==> src/rtl/io_uart_pkg.sv <==
// Shared definitions for the IO UART register block.
// Contents: register word offsets (adr[15:2]), STATUS bit positions, and the
// transmitter FSM state encoding.
package io_uart_pkg;

    // Word offsets on the IO bus (adr[15:2]).
    localparam logic [13:0] AdrTxdata = 14'h0000;
    localparam logic [13:0] AdrStatus = 14'h0001;
    localparam logic [13:0] AdrBaud   = 14'h0002;
    localparam logic [13:0] AdrLed    = 14'h0003;

    // STATUS register fields.
    localparam int unsigned StatusBusy   = 0;
    localparam int unsigned StatusFull   = 1;
    localparam int unsigned StatusEmpty  = 2;
    localparam int unsigned StatusOvf    = 3;
    localparam int unsigned StatusCntLsb = 4;

    // Smallest legal baud divisor; smaller writes are clamped to this.
    localparam logic [15:0] BaudMin = 16'd2;

    typedef enum logic [1:0] {
        StIdle,
        StStart,
        StData,
        StStop
    } uart_state_e;

endpackage

==> src/rtl/io_uart_regs_if.sv <==
// IO store/load bus between the memory-access stage (master) and the IO
// responder (slave).
// Signals: dma_io_we write strobe, dma_io_wadr/dma_io_wdata write word address
// and data, dma_io_radr read word address (valid every cycle, no strobe),
// dma_io_rdata registered read data.
interface io_uart_regs_if;

    logic        dma_io_we;
    logic [15:2] dma_io_wadr;
    logic [31:0] dma_io_wdata;
    logic [15:2] dma_io_radr;
    logic [31:0] dma_io_rdata;

    modport master (
        output dma_io_we,
        output dma_io_wadr,
        output dma_io_wdata,
        output dma_io_radr,
        input  dma_io_rdata
    );

    modport slave (
        input  dma_io_we,
        input  dma_io_wadr,
        input  dma_io_wdata,
        input  dma_io_radr,
        output dma_io_rdata
    );

endinterface

==> src/rtl/sync_fifo.sv <==
// Single-clock FIFO with combinational head output.
// Ports: clk, rst_n (async, active-low); push/wdata enqueue; pop dequeues the
// head shown on rdata; full, empty and count (0..2**AddrWidth) report fill.
// A push while full is dropped unless a pop happens in the same cycle.
module sync_fifo #(
    parameter int unsigned Width     = 8,
    parameter int unsigned AddrWidth = 3
) (
    input  logic                 clk,
    input  logic                 rst_n,
    input  logic                 push,
    input  logic [Width-1:0]     wdata,
    input  logic                 pop,
    output logic [Width-1:0]     rdata,
    output logic                 full,
    output logic                 empty,
    output logic [AddrWidth:0]   count
);

    localparam int unsigned Depth = 2 ** AddrWidth;

    logic [Width-1:0]     mem_q [Depth];
    logic [AddrWidth-1:0] wr_ptr_q, rd_ptr_q;
    logic [AddrWidth:0]   count_q, count_d;
    logic                 push_ok, pop_ok;

    assign full    = (count_q == (AddrWidth + 1)'(Depth));
    assign empty   = (count_q == '0);
    assign count   = count_q;
    assign rdata   = mem_q[rd_ptr_q];
    // When full, the slot being written is the one being popped this cycle.
    assign pop_ok  = pop && !empty;
    assign push_ok = push && (!full || pop_ok);

    always_comb begin
        count_d = count_q;
        if (push_ok && !pop_ok) begin
            count_d = count_q + (AddrWidth + 1)'(1);
        end else if (!push_ok && pop_ok) begin
            count_d = count_q - (AddrWidth + 1)'(1);
        end
    end

    always_ff @(posedge clk) begin
        if (push_ok) begin
            mem_q[wr_ptr_q] <= wdata;
        end
    end

    always_ff @(posedge clk or negedge rst_n) begin
        if (!rst_n) begin
            wr_ptr_q <= '0;
            rd_ptr_q <= '0;
            count_q  <= '0;
        end else begin
            if (push_ok) wr_ptr_q <= wr_ptr_q + AddrWidth'(1);
            if (pop_ok)  rd_ptr_q <= rd_ptr_q + AddrWidth'(1);
            count_q <= count_d;
        end
    end

endmodule

==> src/rtl/io_uart_regs.sv <==
// Memory-mapped IO responder: TX FIFO, 8N1 transmitter, baud divisor and LED
// register on the CPU IO bus.
// Ports: clk, rst_n (async, active-low); bus (IO bus slave); uart_tx serial
// output, idles high; led LED register output.
module io_uart_regs
    import io_uart_pkg::*;
#(
    parameter int unsigned FIFO_AW      = 3,
    parameter logic [15:0] BAUD_DEFAULT = 16'd868
) (
    input  logic                 clk,
    input  logic                 rst_n,
    io_uart_regs_if.slave        bus,
    output logic                 uart_tx,
    output logic [2:0]           led
);

    logic        wr_txdata, wr_status, wr_baud, wr_led;
    logic [15:0] baud_q;
    logic [2:0]  led_q;
    logic        overflow_q;
    logic [31:0] rdata_q, rdata_d;

    logic [7:0]       fifo_rdata;
    logic             fifo_full, fifo_empty, fifo_pop;
    logic [FIFO_AW:0] fifo_count;

    uart_state_e state_q, state_d;
    logic [7:0]  shift_q, shift_d;
    logic [15:0] bit_div_q, bit_div_d;
    logic [15:0] baud_cnt_q, baud_cnt_d;
    logic [2:0]  bit_idx_q, bit_idx_d;
    logic        tx_q, tx_d;
    logic        bit_end;

    logic [15:0] unused_wdata;
    assign unused_wdata = bus.dma_io_wdata[31:16];

    assign wr_txdata = bus.dma_io_we && (bus.dma_io_wadr == AdrTxdata);
    assign wr_status = bus.dma_io_we && (bus.dma_io_wadr == AdrStatus);
    assign wr_baud   = bus.dma_io_we && (bus.dma_io_wadr == AdrBaud);
    assign wr_led    = bus.dma_io_we && (bus.dma_io_wadr == AdrLed);

    sync_fifo #(
        .Width     (8),
        .AddrWidth (FIFO_AW)
    ) u_tx_fifo (
        .clk   (clk),
        .rst_n (rst_n),
        .push  (wr_txdata),
        .wdata (bus.dma_io_wdata[7:0]),
        .pop   (fifo_pop),
        .rdata (fifo_rdata),
        .full  (fifo_full),
        .empty (fifo_empty),
        .count (fifo_count)
    );

    // Read mux; registered so data appears one cycle after the address.
    always_comb begin
        rdata_d = '0;
        case (bus.dma_io_radr)
            AdrStatus: begin
                rdata_d[StatusBusy]         = (state_q != StIdle);
                rdata_d[StatusFull]         = fifo_full;
                rdata_d[StatusEmpty]        = fifo_empty;
                rdata_d[StatusOvf]          = overflow_q;
                rdata_d[StatusCntLsb +: 4]  = 4'(fifo_count);
            end
            AdrBaud:  rdata_d[15:0] = baud_q;
            AdrLed:   rdata_d[2:0]  = led_q;
            default:  rdata_d       = '0;
        endcase
    end

    always_ff @(posedge clk or negedge rst_n) begin
        if (!rst_n) begin
            baud_q     <= BAUD_DEFAULT;
            led_q      <= '0;
            overflow_q <= 1'b0;
            rdata_q    <= '0;
        end else begin
            rdata_q <= rdata_d;
            if (wr_baud) begin
                baud_q <= (bus.dma_io_wdata[15:0] < BaudMin) ? BaudMin : bus.dma_io_wdata[15:0];
            end
            if (wr_led) led_q <= bus.dma_io_wdata[2:0];
            if (wr_txdata && fifo_full && !fifo_pop) begin
                overflow_q <= 1'b1;
            end else if (wr_status && bus.dma_io_wdata[StatusOvf]) begin
                overflow_q <= 1'b0;
            end
        end
    end

    assign bit_end = (baud_cnt_q == bit_div_q - 16'd1);

    always_comb begin
        state_d   = state_q;
        shift_d   = shift_q;
        bit_div_d = bit_div_q;
        bit_idx_d = bit_idx_q;
        fifo_pop  = 1'b0;

        case (state_q)
            StIdle: begin
                if (!fifo_empty) begin
                    fifo_pop = 1'b1;
                    state_d  = StStart;
                end
            end
            StStart: begin
                if (bit_end) begin
                    state_d   = StData;
                    bit_idx_d = '0;
                end
            end
            StData: begin
                if (bit_end) begin
                    shift_d = shift_q >> 1;
                    if (bit_idx_q == 3'd7) begin
                        state_d = StStop;
                    end else begin
                        bit_idx_d = bit_idx_q + 3'd1;
                    end
                end
            end
            StStop: begin
                if (bit_end) begin
                    // Chain straight into the next frame when data is waiting.
                    if (!fifo_empty) begin
                        fifo_pop = 1'b1;
                        state_d  = StStart;
                    end else begin
                        state_d = StIdle;
                    end
                end
            end
            default: state_d = StIdle;
        endcase

        if (fifo_pop) begin
            shift_d   = fifo_rdata;
            bit_div_d = baud_q;
            bit_idx_d = '0;
        end

        if (state_q == StIdle || bit_end) begin
            baud_cnt_d = '0;
        end else begin
            baud_cnt_d = baud_cnt_q + 16'd1;
        end

        // Line level follows the next state so uart_tx changes on the same edge.
        case (state_d)
            StStart: tx_d = 1'b0;
            StData:  tx_d = shift_d[0];
            default: tx_d = 1'b1;
        endcase
    end

    always_ff @(posedge clk or negedge rst_n) begin
        if (!rst_n) begin
            state_q    <= StIdle;
            shift_q    <= '0;
            bit_div_q  <= BAUD_DEFAULT;
            baud_cnt_q <= '0;
            bit_idx_q  <= '0;
            tx_q       <= 1'b1;
        end else begin
            state_q    <= state_d;
            shift_q    <= shift_d;
            bit_div_q  <= bit_div_d;
            baud_cnt_q <= baud_cnt_d;
            bit_idx_q  <= bit_idx_d;
            tx_q       <= tx_d;
        end
    end

    assign bus.dma_io_rdata = rdata_q;
    assign uart_tx          = tx_q;
    assign led              = led_q;

endmodule
==> src/flat_wrapper.sv <==
// flat-port wrapper written by rule: the top's interface ports become plain ports
module io_uart_regs_flat import io_uart_pkg::*;
#(
    parameter int unsigned FIFO_AW      = 3,
    parameter logic [15:0] BAUD_DEFAULT = 16'd868
)
  (clk, rst_n, uart_tx, led, bus_dma_io_we, bus_dma_io_wadr, bus_dma_io_wdata, bus_dma_io_radr, bus_dma_io_rdata);
  io_uart_regs_if bus_i ();
  input  logic clk;
  input  logic rst_n;
  output logic uart_tx;
  output logic [2:0] led;
  input wire logic [$bits(bus_i.dma_io_we)-1:0] bus_dma_io_we;
  input wire logic [$bits(bus_i.dma_io_wadr)-1:0] bus_dma_io_wadr;
  input wire logic [$bits(bus_i.dma_io_wdata)-1:0] bus_dma_io_wdata;
  input wire logic [$bits(bus_i.dma_io_radr)-1:0] bus_dma_io_radr;
  output wire logic [$bits(bus_i.dma_io_rdata)-1:0] bus_dma_io_rdata;
  assign bus_i.dma_io_we = bus_dma_io_we;
  assign bus_i.dma_io_wadr = bus_dma_io_wadr;
  assign bus_i.dma_io_wdata = bus_dma_io_wdata;
  assign bus_i.dma_io_radr = bus_dma_io_radr;
  assign bus_dma_io_rdata = bus_i.dma_io_rdata;
  io_uart_regs #(.FIFO_AW(FIFO_AW), .BAUD_DEFAULT(BAUD_DEFAULT)) u_core (.clk(clk), .rst_n(rst_n), .bus(bus_i), .uart_tx(uart_tx), .led(led));
endmodule
==> config.mk <==
export PLATFORM = ihp-sg13g2
export DESIGN_NAME = io_uart_regs_flat
export DESIGN_NICKNAME = d
export VERILOG_FILES = /design/src/rtl/io_uart_pkg.sv /design/src/rtl/io_uart_regs_if.sv /design/src/rtl/sync_fifo.sv /design/src/rtl/io_uart_regs.sv /design/src/flat_wrapper.sv
export SDC_FILE = /design/constraint.sdc
export NUM_CORES = 1
export LEC_CHECK = 0
export ABC_AREA = 0
export BUFFER_PORTS_ARGS = -buffer_cell sg13g2_buf_2
export CORE_ASPECT_RATIO = 0.5
export CORE_MARGIN = 20
export CORE_UTILIZATION = 40
export CTS_CLUSTER_DIAMETER = 200
export DETAILED_ROUTE_END_ITERATION = 10
export GPL_ROUTABILITY_DRIVEN = 0
export SKIP_CTS_REPAIR_TIMING = 1
export SYNTH_ARGS = -nofsm -noshare
export SYNTH_HDL_FRONTEND = slang
export SYNTH_SLANG_ARGS = --single-unit
==> constraint.sdc <==
create_clock -name clk -period 2.3 [get_ports clk]
set_input_delay 0.115 -clock clk [delete_from_list [all_inputs] [get_ports clk]]
set_output_delay 0.115 -clock clk [all_outputs]
set_load 0.01 [all_outputs]
==> results of run 1 <==
==> power by group <==
part / switching, mW / internal [mW]
clock network: 0.913 / 2.06
logic: 0.0731 / 0.0479
registers: 0.000639 / 3.64
==> worst max-delay path, delay by kind of cell, from the launching register on <==
family / cells / cell delay (ns)
AOI/OAI and AO/OA: 3 / 0.43
buffers and inverters: 2 / 0.27
DFF: 1 / 0.22
and+or+nand+nor: 5 / 0.97
muxes: 1 / 0.16
==> synth_stat cells (15+ instances only) <==
master,n,share of area
dfrbpq_1,156,0.54
buf_1,38,0.020
nor3_1,15,0.0096
o21ai_1,28,0.018
nor2b_1,17,0.011
mux4_1,16,0.043
a22oi_1,18,0.014
xor2_1,19,0.020
nand2_1,53,0.027
and2_1,15,0.0096
inv_1,23,0.0089
mux2_1,106,0.14
nor2_1,43,0.022
==> layout make-up <==
cell class / instances / area (sq um) / area share
timing repair buffer: 144 / 1395 / 0.08265
sequential: 156 / 7642 / 0.4527
clock inverter: 4 / 21.77 / 0.001290
inverter: 25 / 139.7 / 0.008276
clock buffer: 49 / 1504 / 0.08910
multi-input combinational: 432 / 5597 / 0.3316
tie: 80 / 580.6 / 0.03439
==> worst max path at each step <==
stage / end / slack (ns) / cells after the start
floorplan: u_core.u_tx_fifo.mem_q[3][2] / 0.42 / 13
global placement: u_core.u_tx_fifo.mem_q[1][1] / 0.10 / 10
detailed placement: u_core.u_tx_fifo.mem_q[1][1] / 0.08 / 10
CTS: u_core.u_tx_fifo.mem_q[1][1] / 0.06 / 10
global route: u_core.u_tx_fifo.mem_q[1][7] / -0.009 / 11
finish: u_core.u_tx_fifo.mem_q[1][6] / 0.13 / 11
==> registers in the layout, indices dropped and copies added (netlist names), 3 cells and up <==
| signal | flops |
|---|---|
| u_core.shift_q | 8 |
| u_core.baud_cnt_q | 16 |
| u_core.u_tx_fifo.rd_ptr_q | 3 |
| u_core.baud_q | 16 |
| u_core.bus.dma_io_rdata | 16 |
| u_core.led | 3 |
| u_core.bit_idx_q | 3 |
| u_core.u_tx_fifo.mem_q | 64 |
| u_core.bit_div_q | 16 |
| u_core.u_tx_fifo.wr_ptr_q | 3 |
| u_core.u_tx_fifo.count | 4 |
==> cell families after synthesis <==
kind of cell | after synthesis | share of synthesized area
AOI/OAI and AO/OA | 68 | 0.04923
DFF | 156 | 0.5405
and+or+nand+nor | 208 | 0.1322
buffers and inverters | 92 | 0.06262
muxes | 123 | 0.1806
other | 2 | 0.001027
xor gates and xnor gates | 33 | 0.03388
==> layer usage <==
| layer | vias up | track usage | wire [um] |
|---|---|---|---|
| Metal5 | - | 0 | 0 |
| Metal4 | 0 | 0.0008834 | 672 |
| Metal3 | 109 | 0.08900 | 9803 |
| Metal2 | 2351 | 0.1571 | 14140 |
| Metal1 | 2833 | - | - |
==> metrics by stage <==
step / util / worst slack [ns] / hold WS (ns) / instances
4_1_cts: 0.4844 / 0.05793 / -0.1038 / 868
3_3_place_gp: 0.4396 / 0.1026 / 0.2729 / 815
2_1_floorplan: - / 0.4238 / 0.1964 / 760
5_1_grt: 0.4948 / -0.008847 / 0.07912 / 890
3_5_place_dp: 0.4396 / 0.07801 / 0.2738 / 815
6_report: 0.4948 / 0.1323 / 0.05640 / 890
==> results by group, run 1 <==
Die
  – Core area: between 30000 and 40000 sq um
  – Row Count: 34
  – Die W: roughly 310 um
  – Initial core utilization: 0.4145
  – Die Ht: 172.9 um
  – N_taps: 0
  – I/O Pins: 99
  – Die ar.: about 53000 sq um

Setup path
  – Cell-by-cell listing of the critical path: nor2b_2 > and4_1 > nand4_1 > a22oi_1 > and4_2 > a21oi_2 > a21oi_2 > nand4_1 > buf_2 > buf_2 > mux2_1
  – Required time of the critical path: between 2 and 3 ns
  – R2r endpoint: u_core.u_tx_fifo.mem_q[1][6]
  – Reg2reg setup slack: approximately 0.13 ns
  – Critical Path Max Stage Delay: between 0.2 and 0.3 ns
  – CP startpoint kind: flip-flop
  – Reg2Reg Depth: 11
  – RR Startpoint: u_core.bit_div_q[2]
  – CP startpoint: u_core.bit_div_q[2]
  – Slowest-stage cell, CP: and4_1
  – Worst Setup End Kind: flip-flop
  – CP arrival: 2.41 ns
  – CP Max Fanout: 7
  – Critical setup path kind: reg2reg

Routing
  – Via count: between 5000 and 6000
  – # DRC: 0
  – Drt total wl: ~25 mm
  – Drt via density: 5.947
  – Routed len/inst: 27.66 um
  – Pre-antenna DRT Iters: 4
  – Remaining antenna violation count: 0
  – 1st-iter DRT viols: 270

Clocking
  – Cts bufs inserted: just under 50
  – Clock-pin slew on the worst setup and hold paths: 0.02 ns
  – CTS H-tree lvls: 5
  – Root Buffer: buf_8
  – Clock latency at the later pin of the worst-skew pair: around 0.37 ns
  – # clock sinks: 156
  – CTS tree: done
  – Clk buf depth: 3

Synth
  – Mapped cell area: 14140 sq um
  – Synth warnings: 1
  – Top_reg_cell synth: dfrbpq_1
  – Synth Area per Inst: ~21 sq um
  – Synthesized flop and latch total: 156
  – Distinct cells, synth: between 40 and 50
  – Sequential area share after synthesis: 0.5405
  – Cell count after synthesis: approximately 680

Worst hold path
  – Min-delay src: bus_dma_io_radr[0]
  – Hold path cells: 4
  – Hold WC Path Type: in2reg
  – Min-Delay Endpoint: u_core.bus.dma_io_rdata[2]

Timing
  – Worst Max-Slew Pin Slew: 0.3348 ns
  – Final setup viols: 0
  – Max-slew violations: 0
  – Setup TNS: 0 ns
  – Final worst path period share: 0.9425
  – Post-layout minimum cycle time: ~2.2 ns
  – Max_slew headroom: 0.8665
  – Fin Clk Skew: a little under 0.008 ns
  – Final hold violations: 0
  – Max-fanout violation count: 1
  – Fmax: roughly 460 MHz

Run status
  – Status: complete, but fails checks
  – Failing checks: max-fanout violations

Finish
  – Highest-count cells in the layout ignoring fill and taps: dfrbpq_1, mux2_1, buf_2
  – Share of cells above drive strength 1: 0.1618
  – Nets: ~950
  – Diode count: 0
  – Final Cell Area: 16880 sq um
  – Commonest non-fill, non-tap cell in the layout: dfrbpq_1
  – Fillers: 1836
  – Area grow syn2layout: 19.39%

Job
  – Maxcap violations: 0

Placement
  – DP HPWL: approximately 18 mm
  – Port Buffers: 66
  – DP Area: 15000 sq um

GRT
  – Vias in the first global route: around 5500
  – Largest net degree at the start of global routing: 17
  – GRT overflow: 0
  – GRT Total Usage: 0.05995
  – First-pass GRT wire length: 37.76 mm
  – Initial antenna violation count: 0

Pwr
  – Leakage Power: 1198 nW
  – Power, Total: between 6 and 7 mW
  – VDD IR-drop max: between 10 and 15 mV
  – PD cells: approximately 400 nW/um^2
No activity file was read; power rests on OpenSTA's default activity.
==> inputs of run 2 (changes only) <==
- CELL_PAD_IN_SITES_DETAIL_PLACEMENT: default -> 1
- CELL_PAD_IN_SITES_GLOBAL_PLACEMENT: default -> 1
- GPL_TIMING_DRIVEN: default -> 0
- PLACE_DENSITY: default -> 0.73
==> run 2 against run 1 <==
Effect of this change: the run still ends with max-fanout violations unresolved; power increased by 0.38%; sequential share of layout area decreased by 1.1 points; clock power about the same; via count increased by 6.1%; register-to-register slack about the same; hold slack got worse by 0.048 ns; largest cell class unchanged.
==> results by group, run 2 (synthesized netlist as in run 1, its figures left out) <==
Placement
  – DP HPWL: 21.21 mm (was 18.05 mm)
  – Port Buffers: 60 (was 66)
  – DP Area: 15530 sq um (was 15000 sq um)
  – Place WS: 0.1180 ns (was 0.07801 ns)

GRT
  – Vias in the first global route: 5967 (was 5504)
  – First-pass GRT wire length: 43.24 mm (was 37.76 mm)
  – Largest net degree at the start of global routing: 17 (unchanged)
  – GRT overflow: 0 (unchanged)
  – GRT Total Usage: 0.06936 (was 0.05995)
  – Initial antenna violation count: 0 (unchanged)

Worst hold path
  – Hold WC Path Type: in2reg (unchanged)

Clocking
  – Cts bufs inserted: 49 (unchanged)
  – Clock latency at the later pin of the worst-skew pair: 0.36 ns (was 0.37 ns)
  – CTS tree: done (unchanged)
  – Clk buf depth: 3 (unchanged)
  – Root Buffer: buf_8 (unchanged)
  – # clock sinks: 156 (unchanged)
  – CTS H-tree lvls: 5 (unchanged)
  – Clock-pin slew on the worst setup and hold paths: 0.03 ns (was 0.02 ns)

Setup path
  – Required time of the critical path: 2.54 ns (about the same)
  – CP Max Fanout: 8 (was 7)
  – Worst Setup End Kind: flip-flop (unchanged)
  – Reg2reg setup slack: 0.14 ns (was 0.13 ns)
  – CP arrival: 2.40 ns (was 2.41 ns)
  – CP startpoint kind: flip-flop (unchanged)
  – Critical setup path kind: reg2reg (unchanged)

Timing
  – Worst Max-Slew Pin Slew: 0.4063 ns (was 0.3348 ns)
  – Final setup viols: 0 (unchanged)
  – Max-slew violations: 0 (unchanged)
  – Final hold violations: 0 (unchanged)
  – Post-layout minimum cycle time: 2.161 ns (was 2.168 ns)
  – Setup ws final: 0.1392 ns (was 0.1323 ns)
  – Fmax: 462.8 MHz (was 461.3 MHz)
  – Max-fanout violation count: 1 (unchanged)
  – Setup TNS: 0 ns (unchanged)
  – Final worst path period share: 0.9395 (was 0.9425)
  – Max_slew headroom: 0.8380 (was 0.8665)
  – RSZ-0062 raised after global routing: no
  – Fin Clk Skew: 0.006238 ns (was 0.007744 ns)

Die
  – I/O Pins: 99 (unchanged)
  – N_taps: 0 (unchanged)
  – Die Ht: 172.9 um (unchanged)
  – Initial core utilization: 0.4145 (unchanged)
  – Core area: 34110 sq um (unchanged)
  – Row Count: 34 (unchanged)
  – Die ar.: 52900 sq um (unchanged)
  – Die W: 305.9 um (unchanged)

Pwr
  – Leakage Power: 1088 nW (was 1198 nW)
  – PD cells: 391.0 nW/um^2 (was 399.4 nW/um^2)
  – VDD IR-drop max: 5.577 mV (was 10.24 mV)

Finish
  – Commonest non-fill, non-tap cell in the layout: dfrbpq_1 (unchanged)
  – Area grow syn2layout: 22.40% (was 19.39%)
  – Highest-count cells in the layout ignoring fill and taps: dfrbpq_1, mux2_1, buf_1 (was dfrbpq_1, mux2_1, buf_2)
  – Share of cells above drive strength 1: 0.1650 (was 0.1618)
  – Max FFs per register: 64 (unchanged)
  – Largest register by flop count: u_core.u_tx_fifo.mem_q (unchanged)
  – Diode count: 0 (unchanged)
  – Nets: 988 (was 951)
  – Final Cell Area: 17310 sq um (was 16880 sq um)

Job
  – Maxcap violations: 0 (unchanged)

Routing
  – Remaining antenna violation count: 0 (unchanged)
  – Routed len/inst: 30.46 um (was 27.66 um)
  – 1st-iter DRT viols: 250 (was 270)
  – Via count: 5615 (was 5293)
  – Drt total wl: 28.24 mm (was 24.62 mm)
  – Drt via density: 6.057 (was 5.947)
  – # DRC: 0 (unchanged)
  – Pre-antenna DRT Iters: 4 (unchanged)

Run status
  – Status: complete, but fails checks (unchanged)
  – Failing checks: max-fanout violations (unchanged)
==> run 2: cell types whose count changed in the layout (fill, tap and decap cells not counted), sizes merged <==
cell         before  now
buf             174  213
dlygate4sd2       0    2
dlygate4sd3      19   15
==> run 2: where the power goes <==
| group | switching (mW) | internal (mW) |
|---|---|---|
| registers | 0.000448 | 3.64 |
| clock network | 0.926 | 2.06 |
| logic | 0.0790 | 0.0542 |
==> run 2: critical path, stage by stage, from the launching register on <==
cell and delay, ns:
dfrbpq_1 0.23, nor2b_2 0.18, and4_1 0.21, buf_8 0.09
nand4_1 0.12, a22oi_1 0.14, and4_2 0.23, a21o_2 0.13
buf_8 0.08, o21ai_1 0.06, buf_4 0.12, nor4_2 0.13
buf_8 0.14, mux2_1 0.17
==> run 2: worst paths after layout <==
kind	start	endpoint	cells after the start
setup / recovery	u_core.bit_div_q[2]	u_core.u_tx_fifo.mem_q[0][0]	13
hold / removal	bus_dma_io_radr[13]	u_core.bus.dma_io_rdata[2]	5
setup reg to reg	u_core.bit_div_q[2]	u_core.u_tx_fifo.mem_q[0][0]	13
hold reg to reg	u_core.baud_q[8]	u_core.bus.dma_io_rdata[8]	1
max in group asynchronous	rst_n	u_core.baud_q[9]	4
min in group asynchronous	rst_n	u_core.state_q[1]	3
==> run 2: through the flow <==
stage               cells  hold slack (ns)  utilization  total power [mW]
finish                927         0.007941       0.5073             6.768
global route          927         0.009058       0.5073             6.932
CTS                   912          -0.1031       0.5001             6.773
detailed placement    859           0.2595       0.4553             3.786
global placement      820           0.2597       0.4470             3.776
floorplan             760           0.1964            -             3.719
==> run 2: cell type report <==
class | count | area (sq um)
clock buffers | 49 | 1504
inverters | 25 | 139.7
multi-input cells | 432 | 5597
repair buffers | 114 | 1076
flip-flops and latches | 156 | 7642
plain buffers | 67 | 745.7
tie cells | 80 | 580.6
clock inverters | 4 | 21.77
fillers | 2125 | 16810
==> run 2: per-layer routing <==
metal | wire [um] | global-route usage | up-vias
Metal1 | - | - | 2919
Metal4 | 488 | 0 | 0
Metal2 | 16310 | 0.1813 | 2611
Metal5 | 0 | 0 | -
Metal3 | 11440 | 0.1042 | 85
==> inputs of run 3 (changes only) <==
- RECOVER_POWER: default -> 50
==> run 3 against run 2 <==
Effect of this change: the run still ends with max-fanout violations unresolved; cell count stayed put; non-clock buffer count stayed put; setup slack worse by 0.013 ns; largest power group unchanged; via count is 0.23% higher; sequential share of layout area is 0.13 points higher; routed wire length is 0.11% lower.
==> results by group, run 3 (synthesized netlist as in run 1, its figures left out) <==
Setup path
  – Critical Path Max Stage Delay: 0.23 ns (about the same)
  – Required time of the critical path: 2.54 ns (about the same)
  – Reg2Reg Depth: 11 (was 13)
  – CP arrival: 2.41 ns (was 2.40 ns)
  – CP startpoint: u_core.bit_div_q[2] (unchanged)
  – CP Max Fanout: 8 (unchanged)
  – RR Startpoint: u_core.bit_div_q[2] (unchanged)
  – Cell-by-cell listing of the critical path: nor2b_2 > and4_1 > buf_8 > nand4_1 > a22oi_1 > nand4_1 > o21ai_1 > buf_2 > buf_2 > buf_1 > mux2_1 (was nor2b_2 > and4_1 > buf_8 > nand4_1 > a22oi_1 > and4_2 > a21o_2 > buf_8 > o21ai_1 > buf_4 > nor4_2 > buf_8 > mux2_1)
  – Critical setup path kind: reg2reg (unchanged)
  – CP startpoint kind: flip-flop (unchanged)
  – Worst Setup End Kind: flip-flop (unchanged)
  – Slowest-stage cell, CP: dfrbpq_1 (unchanged)

GRT
  – Vias in the first global route: 5967 (unchanged)
  – Initial antenna violation count: 0 (unchanged)
  – GRT overflow: 0 (unchanged)
  – Largest net degree at the start of global routing: 17 (unchanged)
  – First-pass GRT wire length: 43.24 mm (unchanged)
  – GRT Total Usage: 0.06936 (unchanged)

Timing
  – Final hold violations: 0 (unchanged)
  – Max-fanout violation count: 1 (unchanged)
  – Setup TNS: 0 ns (unchanged)
  – Setup ws final: 0.1262 ns (was 0.1392 ns)
  – Post-layout minimum cycle time: 2.174 ns (was 2.161 ns)
  – Final worst path period share: 0.9451 (was 0.9395)
  – Fmax: 460.0 MHz (was 462.8 MHz)
  – Final setup viols: 0 (unchanged)
  – Worst Max-Slew Pin Slew: 0.4064 ns (was 0.4063 ns)
  – Max-slew violations: 0 (unchanged)
  – RSZ-0062 raised after global routing: no (unchanged)
  – Max_slew headroom: 0.8379 (was 0.8380)
  – Fin Clk Skew: 0.005585 ns (was 0.006238 ns)

Clocking
  – # clock sinks: 156 (unchanged)
  – Clock-pin slew on the worst setup and hold paths: 0.03 ns (about the same)
  – CTS tree: done (unchanged)
  – Cts bufs inserted: 49 (unchanged)
  – Clk buf depth: 3 (unchanged)
  – CTS H-tree lvls: 5 (unchanged)
  – Root Buffer: buf_8 (unchanged)
  – Clock latency at the later pin of the worst-skew pair: 0.36 ns (about the same)

Die
  – Die W: 305.9 um (unchanged)
  – Die ar.: 52900 sq um (unchanged)
  – I/O Pins: 99 (unchanged)
  – N_taps: 0 (unchanged)
  – Row Count: 34 (unchanged)
  – Core area: 34110 sq um (unchanged)
  – Initial core utilization: 0.4145 (unchanged)
  – Die Ht: 172.9 um (unchanged)

Pwr
  – VDD IR-drop max: 5.570 mV (was 5.577 mV)
  – Power, Total: 6.767 mW (was 6.768 mW)
  – PD cells: 392.1 nW/um^2 (was 391.0 nW/um^2)
  – Leakage Power: 1087 nW (was 1088 nW)

Finish
  – Largest register by flop count: u_core.u_tx_fifo.mem_q (unchanged)
  – Nets: 988 (unchanged)
  – Final cell count without fillers: 927 (unchanged)
  – Commonest non-fill, non-tap cell in the layout: dfrbpq_1 (unchanged)
  – Diode count: 0 (unchanged)
  – Share of cells above drive strength 1: 0.1392 (was 0.1650)
  – Max FFs per register: 64 (unchanged)
  – Area grow syn2layout: 22.06% (was 22.40%)
  – Highest-count cells in the layout ignoring fill and taps: dfrbpq_1, mux2_1, buf_1 (unchanged)

Run status
  – Status: complete, but fails checks (unchanged)
  – Failing checks: max-fanout violations (unchanged)

Placement
  – Port Buffers: 60 (unchanged)
  – DP HPWL: 21.21 mm (unchanged)
  – Post-placement cell count: 859 (unchanged)
  – Place WS: 0.1180 ns (unchanged)

Worst hold path
  – Hold WC Path Type: in2reg (unchanged)
  – Hold path cells: 5 (unchanged)
  – Min-delay src: bus_dma_io_radr[13] (unchanged)

Routing
  – Via count: 5628 (was 5615)
  – # DRC: 0 (unchanged)
  – Pre-antenna DRT Iters: 4 (unchanged)
  – Remaining antenna violation count: 0 (unchanged)
  – Drt total wl: 28.21 mm (was 28.24 mm)
  – 1st-iter DRT viols: 217 (was 250)
  – Drt via density: 6.071 (was 6.057)
  – Routed len/inst: 30.43 um (was 30.46 um)

Job
  – Maxcap violations: 0 (unchanged)
-- run 3: cell types whose count changed in the layout (fill, tap and decap cells not counted) --
cell	change
buf_1	+23
nor3_2	-1
buf_2	-23
nor3_1	+1
-- run 3: final cells by class --
| type | instances | area, sq um |
|---|---|---|
| Timing Repair Buffer | 114 | 1034 |
| Clock inverter | 4 | 21.77 |
| Tie cell | 80 | 580.6 |
| Fill cell | 2139 | 16860 |
| Inverter | 25 | 139.7 |
| Multi-Input combinational cell | 432 | 5590 |
| Clock buffer | 49 | 1504 |
| Sequential cell | 156 | 7642 |
| Buffer | 67 | 745.7 |
-- run 3: final timing paths --
kind	slack, ns	to
worst max-delay path	0.13	u_core.bit_div_q[3]
worst min-delay path	0.01	u_core.bus.dma_io_rdata[2]
worst max register to register	0.13	u_core.bit_div_q[3]
worst min register to register	0.26	u_core.bus.dma_io_rdata[8]
max in group asynchronous	1.59	u_core.baud_q[9]
min in group asynchronous	0.22	u_core.state_q[1]
-- run 3: per-stage QoR --
| step | util | hold WS, ns | instance area, sq um |
|---|---|---|---|
| after global routing | 0.5059 | 0.009058 | 17260 |
| after floorplan | - | 0.1964 | 14710 |
| after global placement | 0.4470 | 0.2597 | 15250 |
| after detailed placement | 0.4553 | 0.2595 | 15530 |
| final | 0.5059 | 0.01276 | 17260 |
| after CTS | 0.5001 | -0.1031 | 17060 |
-- run 3: layer usage --
layer	track usage	up-vias	wire (um)
Metal3	0.1042	88	11400
Metal4	0	0	486
Metal2	0.1813	2619	16320
Metal5	0	-	0
Metal1	-	2921	-
-- run 3: power breakdown --
part,internal [mW],switching [mW]
logic,0.0537,0.0786
registers,3.64,0.000442
clock network,2.06,0.927
total,5.76,1.01
-- run 3: worst max-delay path, delay by kind of cell (launching register included) --
kind	cells	cell delay, ns
buffers and inverters	4	0.60
multiplexers	1	0.21
AO/OA/AOI/OAI	2	0.29
flip-flops	1	0.23
AND/OR/NAND/NOR	4	0.73
